**config.mk**
```make
export PLATFORM = asap7
export DESIGN_NAME = ste_key_event
export DESIGN_NICKNAME = d
export VERILOG_FILES = /design/src/rtl/ste_key_pkg.sv /design/src/rtl/ste_tick_timer.sv /design/src/rtl/ste_key_event.sv
export SDC_FILE = /design/constraint.sdc
export NUM_CORES = 1
export LEC_CHECK = 0
export ABC_AREA = 1
export BUFFER_PORTS_ARGS = -buffer_cell BUFx2_ASAP7_75t_R
export CORE_MARGIN = 1.5
export CORE_UTILIZATION = 60
export CORNER = WC
export CTS_CLUSTER_DIAMETER = 50
export DETAILED_ROUTE_END_ITERATION = 10
export HOLD_SLACK_MARGIN = 10.0
export PLACE_DENSITY = 0.85
export SLEW_MARGIN = 5
export SYNTH_ARGS = -nofsm -noshare
export SYNTH_HDL_FRONTEND = slang
export SYNTH_HIERARCHICAL = 1
export SYNTH_MINIMUM_KEEP_SIZE = 0
export SYNTH_SLANG_ARGS = --single-unit
```
**constraint.sdc**
```tcl
# times in ps, capacitances in fF
create_clock -name clk -period 1210 [get_ports clk]
set_input_delay 121 -clock clk [delete_from_list [all_inputs] [get_ports clk]]
set_output_delay 121 -clock clk [all_outputs]
set_load 5 [all_outputs]
```
**src/rtl/ste_key_pkg.sv**
```systemverilog
// Shared types and defaults for the front-panel key event decoder.
package ste_key_pkg;

  typedef enum logic [1:0] {
    IDLE   = 2'd0,
    HOLD   = 2'd1,
    REPEAT = 2'd2
  } key_state_t;

  localparam int unsigned CNT_W_DEF = 12;

endpackage

```
**src/rtl/ste_tick_timer.sv**
```systemverilog
// Tick-driven down-counter with load; expire flags a tick arriving at count <= 1.
module ste_tick_timer
  import ste_key_pkg::*;
#(
  parameter int unsigned CNT_W = CNT_W_DEF
) (
  input  logic             clk,
  input  logic             rst,
  input  logic             load_i,
  input  logic [CNT_W-1:0] load_val_i,
  input  logic             tick_i,
  output logic [CNT_W-1:0] cnt_o,
  output logic             expire_o
);

  logic [CNT_W-1:0] cnt_q, cnt_d;

  assign expire_o = tick_i && (cnt_q <= CNT_W'(1));
  assign cnt_o    = cnt_q;

  // Counter parks at 1 on expiry; the owner reloads it when it acts on expire.
  always_comb begin
    cnt_d = cnt_q;
    if (load_i) begin
      cnt_d = load_val_i;
    end else if (tick_i && (cnt_q > CNT_W'(1))) begin
      cnt_d = cnt_q - CNT_W'(1);
    end
  end

  always_ff @(posedge clk) begin
    if (rst) begin
      cnt_q <= '0;
    end else begin
      cnt_q <= cnt_d;
    end
  end

endmodule

```
**src/rtl/ste_key_event.sv**
```systemverilog
// Debounced key to press/release/short/long/repeat pulse decoder with held level.
module ste_key_event
  import ste_key_pkg::*;
#(
  parameter int unsigned CNT_W = CNT_W_DEF
) (
  input  logic             clk,
  input  logic             rst,
  input  logic             key_i,
  input  logic             tick_i,
  input  logic [CNT_W-1:0] long_thr_i,
  input  logic [CNT_W-1:0] rep_per_i,
  output logic             press_o,
  output logic             release_o,
  output logic             short_o,
  output logic             long_o,
  output logic             rep_o,
  output logic             held_o
);

  key_state_t state_q, state_d;

  logic press_q, press_d;
  logic release_q, release_d;
  logic short_q, short_d;
  logic long_q, long_d;
  logic rep_q, rep_d;
  logic held_q, held_d;

  logic             tmr_load;
  logic [CNT_W-1:0] tmr_load_val;
  logic             tmr_tick;
  logic [CNT_W-1:0] tmr_cnt;
  logic             tmr_expire;

  // A zero count in REPEAT means repeat was disabled at load, so ticks are ignored there.
  assign tmr_tick = tick_i && key_i &&
                    ((state_q == HOLD) || ((state_q == REPEAT) && (tmr_cnt != '0)));

  ste_tick_timer #(
    .CNT_W (CNT_W)
  ) u_timer (
    .clk        (clk),
    .rst        (rst),
    .load_i     (tmr_load),
    .load_val_i (tmr_load_val),
    .tick_i     (tmr_tick),
    .cnt_o      (tmr_cnt),
    .expire_o   (tmr_expire)
  );

  always_comb begin
    state_d      = state_q;
    press_d      = 1'b0;
    release_d    = 1'b0;
    short_d      = 1'b0;
    long_d       = 1'b0;
    rep_d        = 1'b0;
    tmr_load     = 1'b0;
    tmr_load_val = long_thr_i;

    case (state_q)
      IDLE: begin
        if (key_i) begin
          press_d      = 1'b1;
          tmr_load     = 1'b1;
          tmr_load_val = long_thr_i;
          state_d      = HOLD;
        end
      end
      HOLD: begin
        if (!key_i) begin
          release_d = 1'b1;
          short_d   = 1'b1;
          state_d   = IDLE;
        end else if (tmr_expire) begin
          long_d       = 1'b1;
          tmr_load     = 1'b1;
          tmr_load_val = rep_per_i;
          state_d      = REPEAT;
        end
      end
      REPEAT: begin
        if (!key_i) begin
          release_d = 1'b1;
          state_d   = IDLE;
        end else if (tmr_expire) begin
          rep_d        = 1'b1;
          tmr_load     = 1'b1;
          tmr_load_val = rep_per_i;
        end
      end
      default: state_d = IDLE;
    endcase

    held_d = (state_d == HOLD) || (state_d == REPEAT);
  end

  always_ff @(posedge clk) begin
    if (rst) begin
      state_q   <= IDLE;
      press_q   <= 1'b0;
      release_q <= 1'b0;
      short_q   <= 1'b0;
      long_q    <= 1'b0;
      rep_q     <= 1'b0;
      held_q    <= 1'b0;
    end else begin
      state_q   <= state_d;
      press_q   <= press_d;
      release_q <= release_d;
      short_q   <= short_d;
      long_q    <= long_d;
      rep_q     <= rep_d;
      held_q    <= held_d;
    end
  end

  assign press_o   = press_q;
  assign release_o = release_q;
  assign short_o   = short_q;
  assign long_o    = long_q;
  assign rep_o     = rep_q;
  assign held_o    = held_q;

endmodule
```
==> qor.csv, run 1 <==
stage,metric,value,unit
worst_setup_path,crit path capture type,flip-flop,
place,Final GP Congestion,0.509,
global_routing,All-Layer GR Usage,0.0632,
yosys,adder-cell share of the synthesized area,0,
clock_tree,Root Buffer,BUFx2,
sta,Worst Tran Pin Value,220,ps
layout,Seq. cell area,5.83,µm²
yosys,top area cells in the synthesized netlist,"DFFHQNx1 (22%), NAND2x1 (12%), OAI21x1 (10%)",
sta,fin crit share,0.694,
yosys,synthesized area,26.2,µm²
yosys,"Warnings, synthesis",33,
worst_setup_path,startpoint types,flip-flop,
sta,min cycle time layout,840,ps
layout,Total Nets Final,275,
routing,WL M2,177,µm
yosys,synthesized flop and latch total,20,
run,max cap viols,0,
routing,M3 Wirelength,207,µm
clock_tree,"Setup Fix Bufs, Post-CTS",0,
yosys,ys async rst share,0,
power_and_ir_drop,LEAKAGE,298,nW
worst_hold_path,HP Class,in2reg,
clock_tree,post-cts sizing count,0,
sta,Hold Fails Final Rpt,0,
sta,Setup Viol. Count Final,0,
sta,RSZ-0062 raised after global routing,false,
clock_tree,total CTS buffers,3,
sta,max_slew headroom,0.311,
routing,via/cell ratio,6.11,
layout,Util after Layout,0.689,
sta,clock skew,8.84,ps
clock_tree,Clock transition at path regs,63,ps
worst_setup_path,reg2reg setup slack,370,ps
run_status,status,completed,
layout,P&R area growth vs syn,12.2,%
yosys,Post-Syn Nets,245,
sta,Sum Neg Setup Slack,0,ps
yosys,Yosys top cell area share,0.222,
yosys,"Top FF cell, synth",DFFHQNx1,
clock_tree,TritonCTS clock tree,done,
die,# IOs,34,
clock_tree,H-tree levels,1,
global_routing,vias in the first global route,1756,
die,core area,42.7,µm²
clock_tree,Hold Buf Count CTS,0,
die,Initial Utilization,0.614,
worst_setup_path,required time of the critical path,1259,ps
layout,share of layout cells above drive strength 1,0.329,
power_and_ir_drop,Peak VDD IR,386,µV
die,DIE WIDTH,9.61,µm
global_routing,first-pass GRT wire length,750,µm
clock_tree,Max clock buf depth,2,
routing,routed vias,1796,
yosys,simple-gate share of the synthesized area,0.427,
yosys,post-synth cell types,27,
place,PortBufs,33,
worst_setup_path,crit-path max FO,16,
layout,multi-input logic area,18.2,µm²
die,die span in y,9.61,µm
sta,Max Freq,1190,MHz
worst_setup_path,WP data arrival,889,ps
routing,WL final,450,µm
layout,design area,29.4,µm²
power_and_ir_drop,total power,0.0425,mW
routing,drt pass-1 iters,2,
global_routing,total congestion overflow,0,
layout,ant diodes,0,
yosys,post-synthesis sequential area ratio,0.222,
layout,fillers,247,
clock_tree,Clock Sink Count,20,
yosys,Post-Syn Instances,217,
die,num rows,24,
yosys,largest family of logic cells by synthesized area,simple AND/OR/NAND/NOR gates,
die,DIE AREA,92.3,µm²
yosys,XOR/XNOR Fraction of Synth Area,0.0434,
yosys,Compound-Gate Fraction of Synth Area,0.224,
global_routing,largest net degree at the start of global routing,17,
place,Placed Area,29.1,µm²
routing,DRC violations left,0,
yosys,synthesized area per cell,0.121,µm²
place,post-detail-place hpwl,379,µm
clock_tree,clock latency on the worst-skew pair,73,ps
yosys,Synth area leader,DFFHQNx1,
power_and_ir_drop,pwr dens,1450,nW/µm²
sta,Max Slew Vio Count,0,
worst_setup_path,CP Class,reg2reg,
routing,M4 WL,50,µm
routing,post-DR wirelength/cell,1.53,µm
routing,ANT nets after route,0,
routing,1st-iter DRT viols,19,
## cell families (layout without fill, tap and decap cells)
| kind of cell | count (synthesis) | in the layout |
|---|---|---|
| simple gates | 102 | 102 |
| buf+inv | 36 | 65 |
| xor+xnor | 7 | 7 |
| flops | 20 | 20 |
| compound gates | 52 | 52 |
## final timing paths
check | endpoint | depth (start not counted) | start
max reg2reg | u_timer/cnt_o[3] | 10 | state_q[0]
min reg2reg | u_timer/cnt_o[3] | 1 | u_timer/cnt_o[3]
min | state_q[0] | 2 | key_i
max | u_timer/cnt_o[3] | 10 | state_q[0]
## worst max-delay path, cell delays in order (launching register included)
cell      delay [ps]
DFFHQNx1         120
XOR2x2           130
NAND2x2           27
AOI21x1           39
AND4x1            69
AND2x4            65
AO21x1           128
INVx1            109
NAND2x1           71
OAI21x1           30
AOI21x1           22
## stage by stage
| step | hold slack, ps | setup slack, ps | instances |
|---|---|---|---|
| finish | 77.7 | 370 | 294 |
| global route | 74.5 | 337 | 294 |
| global placement | 105 | 397 | 290 |
| detailed placement | 106 | 387 | 290 |
| floorplan | 98.2 | 512 | 217 |
| CTS | 78.0 | 373 | 294 |
## metal layers
metal	GRT usage	up-vias	part of all wire
M7	0	-	0
M6	0	0	0
M5	0.0146	0	0.031
M4	0.0327	17	0.11
M3	0.125	91	0.46
M2	0.135	938	0.39
M1	-	750	-
## placed cells by master (no fill, tap or decap), drive strengths merged, types with 6 or more instances in the layout
cell type	Yosys	routed
AND2	10	10
AOI21	20	20
BUF	8	36
DFFHQN	20	20
INV	28	29
NAND2	48	48
NAND3	14	14
NOR2	21	21
OAI21	23	23
XOR2	6	6
## report_power, final
| part | switching, mW | total, mW | internal, mW |
|---|---|---|---|
| clock | 0.00522 | 0.00752 | 0.00230 |
| sequential | 0.00116 | 0.0176 | 0.0164 |
| combinational | 0.0101 | 0.0174 | 0.00703 |
## state kept, by name, summed over array words and instances, names as in the netlist
name / count
release_o: 1
press_o: 1
rep_o: 1
u_timer/cnt_o: 12
long_o: 1
state_q: 2
short_o: 1
held_o: 1
## cell usage after synthesis, types with 2 or more instances
master / instances
BUFx3: 3
NOR2x2: 5
AO21x1: 4
BUFx2: 3
DFFHQNx1: 20
OA21x2: 5
AOI21x1: 20
NAND3x1: 14
XOR2x2: 5
AND2x2: 9
AND4x1: 2
OAI21x1: 23
NAND2x1: 36
AND3x1: 4
INVx2: 3
NOR2x1: 16
NAND2x2: 12
INVx1: 24
## final cells by class
type	count	share of cell area
flip-flops and latches	20	0.198
clock inverters	1	0.00248
well taps	48	0.0476
inverters	28	0.0441
multi-input cells	161	0.618
clock buffers	3	0.00743
repair buffers	33	0.0818
(Power assumes the default switching activity.)
==> run 2: changes to the inputs <==
Settings changed: CORE_UTILIZATION 60 to 57, PLACE_DENSITY 0.85 to 0.82.
Clock period 1210 ps to 780 ps, I/O delays scaled along.
==> qor.csv, run 2 (same netlist as run 1, synthesis figures left out) <==
stage,metric,value,unit
run_status,status,completed,
layout,"commonest non-fill, non-tap cell in the layout",BUFx2,
sta,Max Slew Vio Count,0,
layout,share of layout cells above drive strength 1,0.335,
routing,WL M2,172,µm
die,DIE AREA,95.7,µm²
worst_setup_path,crit-path max cell delay,121,ps
routing,DRC violations left,0,
worst_setup_path,Crit. Startpoint,u_timer/cnt_o[8],
die,num rows,24,
power_and_ir_drop,pwr dens,2230,nW/µm²
worst_hold_path,HP Class,in2reg,
die,DIE WIDTH,9.78,µm
die,# IOs,34,
worst_setup_path,"delay-heaviest family, CP",simple AND/OR/NAND/NOR gates,
sta,min cycle time layout,675,ps
worst_setup_path,r2r endpoint,u_timer/cnt_o[2],
routing,M4 WL,51,µm
sta,clock skew,8.98,ps
layout,P&R area growth vs syn,12.8,%
layout,ant diodes,0,
routing,post-DR wirelength/cell,1.52,µm
worst_setup_path,reg2reg setup slack,105,ps
run,max cap viols,0,
routing,via/cell ratio,6.07,
routing,routed vias,1798,
die,core area,43.7,µm²
power_and_ir_drop,Peak VDD IR,650,µV
worst_setup_path,Worst path depth,12,
layout,number of flip-flops in the largest register,12,
routing,drt pass-1 iters,2,
sta,Setup Viol. Count Final,0,
global_routing,largest net degree at the start of global routing,17,
clock_tree,Clock transition at path regs,63,ps
worst_setup_path,worst-path cell chain,INVx1 > NOR2x1 > NAND2x1 > NOR2x1 > AOI21x1 > AND4x1 > AND2x4 > AO21x1 > BUFx2 > AOI21x1 > NAND2x1 > AOI21x1,
clock_tree,Root Buffer,BUFx2,
power_and_ir_drop,total power,0.0660,mW
clock_tree,clock latency on the worst-skew pair,73,ps
worst_setup_path,Bufs and invs on worst path,2,
power_and_ir_drop,LEAKAGE,300,nW
worst_hold_path,WHS Path Cells,2,
sta,Sum Neg Setup Slack,0,ps
worst_setup_path,crit path capture type,flip-flop,
worst_setup_path,startpoint types,flip-flop,
place,post-detail-place hpwl,379,µm
clock_tree,"Setup Fix Bufs, Post-CTS",0,
clock_tree,Clock Sink Count,20,
worst_setup_path,required time of the critical path,853,ps
worst_setup_path,crit path to,u_timer/cnt_o[2],
routing,M3 Wirelength,210,µm
worst_setup_path,Worst path slowest cell,DFFHQNx1,
routing,Max Used Layer,M5,
routing,WL final,449,µm
routing,ANT nets after route,0,
place,Final GP Congestion,0.510,
clock_tree,TritonCTS clock tree,done,
clock_tree,H-tree levels,1,
die,die span in y,9.78,µm
sta,RSZ-0062 raised after global routing,false,
layout,most frequent cells in the layout,"BUFx2 (38), NAND2x1 (36), INVx1 (24)",
clock_tree,total CTS buffers,3,
place,PortBufs,33,
worst_setup_path,WP data arrival,748,ps
clock_tree,post-cts sizing count,0,
sta,Hold Fails Final Rpt,0,
sta,fin crit share,0.865,
clock_tree,Max clock buf depth,2,
worst_setup_path,CP Class,reg2reg,
routing,1st-iter DRT viols,14,
global_routing,vias in the first global route,1708,
global_routing,total congestion overflow,0,
worst_setup_path,Worst R2R Start,u_timer/cnt_o[8],
sta,Worst Tran Pin Value,208,ps
sta,Max Freq,1480,MHz
worst_setup_path,Worst R2R Path Depth,12,
global_routing,first-pass GRT wire length,770,µm
layout,Util after Layout,0.676,
worst_setup_path,CP most frequent cell,AOI21x1,
clock_tree,Hold Buf Count CTS,0,
die,Initial Utilization,0.599,
global_routing,All-Layer GR Usage,0.0606,
worst_setup_path,crit-path max FO,16,
sta,max_slew headroom,0.351,
layout,Total Nets Final,277,
[run 2: changes by cell type in the layout (fill, tap and decap cells not counted)]
cell,delta
BUFx2,+2
[run 2: metal layers]
layer  up-vias  GRT usage
M6           0          0
M3          83      0.108
M5           0     0.0194
M7           -          0
M4          16     0.0316
M2         946      0.137
M1         753          -
[run 2: power breakdown]
part	internal (mW)	switching, mW	leakage [nW]
Sequential	0.0255	0.00182	54.0
Clock	0.00357	0.00814	3.89
Combinational	0.0110	0.0157	242
Total	0.0400	0.0257	300
[run 2: final cells by class]
cell class,instances,area [µm²]
clock buffers,3,0.219
clock inverters,1,0.0729
fillers,240,14.2
inverters,28,1.30
multi-input cells,161,18.2
flip-flops and latches,20,5.83
well taps,48,1.40
repair buffers,35,2.55
[run 2: metrics by stage]
step           setup WS (ps)  cell area, µm²  cells  hold slack, ps
2_1_floorplan           81.9            26.2    217            72.9
3_3_place_gp             117            29.3    292             107
3_5_place_dp             113            29.3    292             107
4_1_cts                  104            29.6    296            35.4
5_1_grt                 71.5            29.6    296            31.9
6_report                 105            29.6    296            34.1
[run 2: worst min path at each step]
stage,end,from
3_5_place_dp,u_timer/cnt_o[3],u_timer/cnt_o[3]
4_1_cts,state_q[0],key_i
3_3_place_gp,u_timer/cnt_o[3],u_timer/cnt_o[3]
5_1_grt,state_q[0],key_i
2_1_floorplan,held_o,rst
6_report,state_q[0],key_i
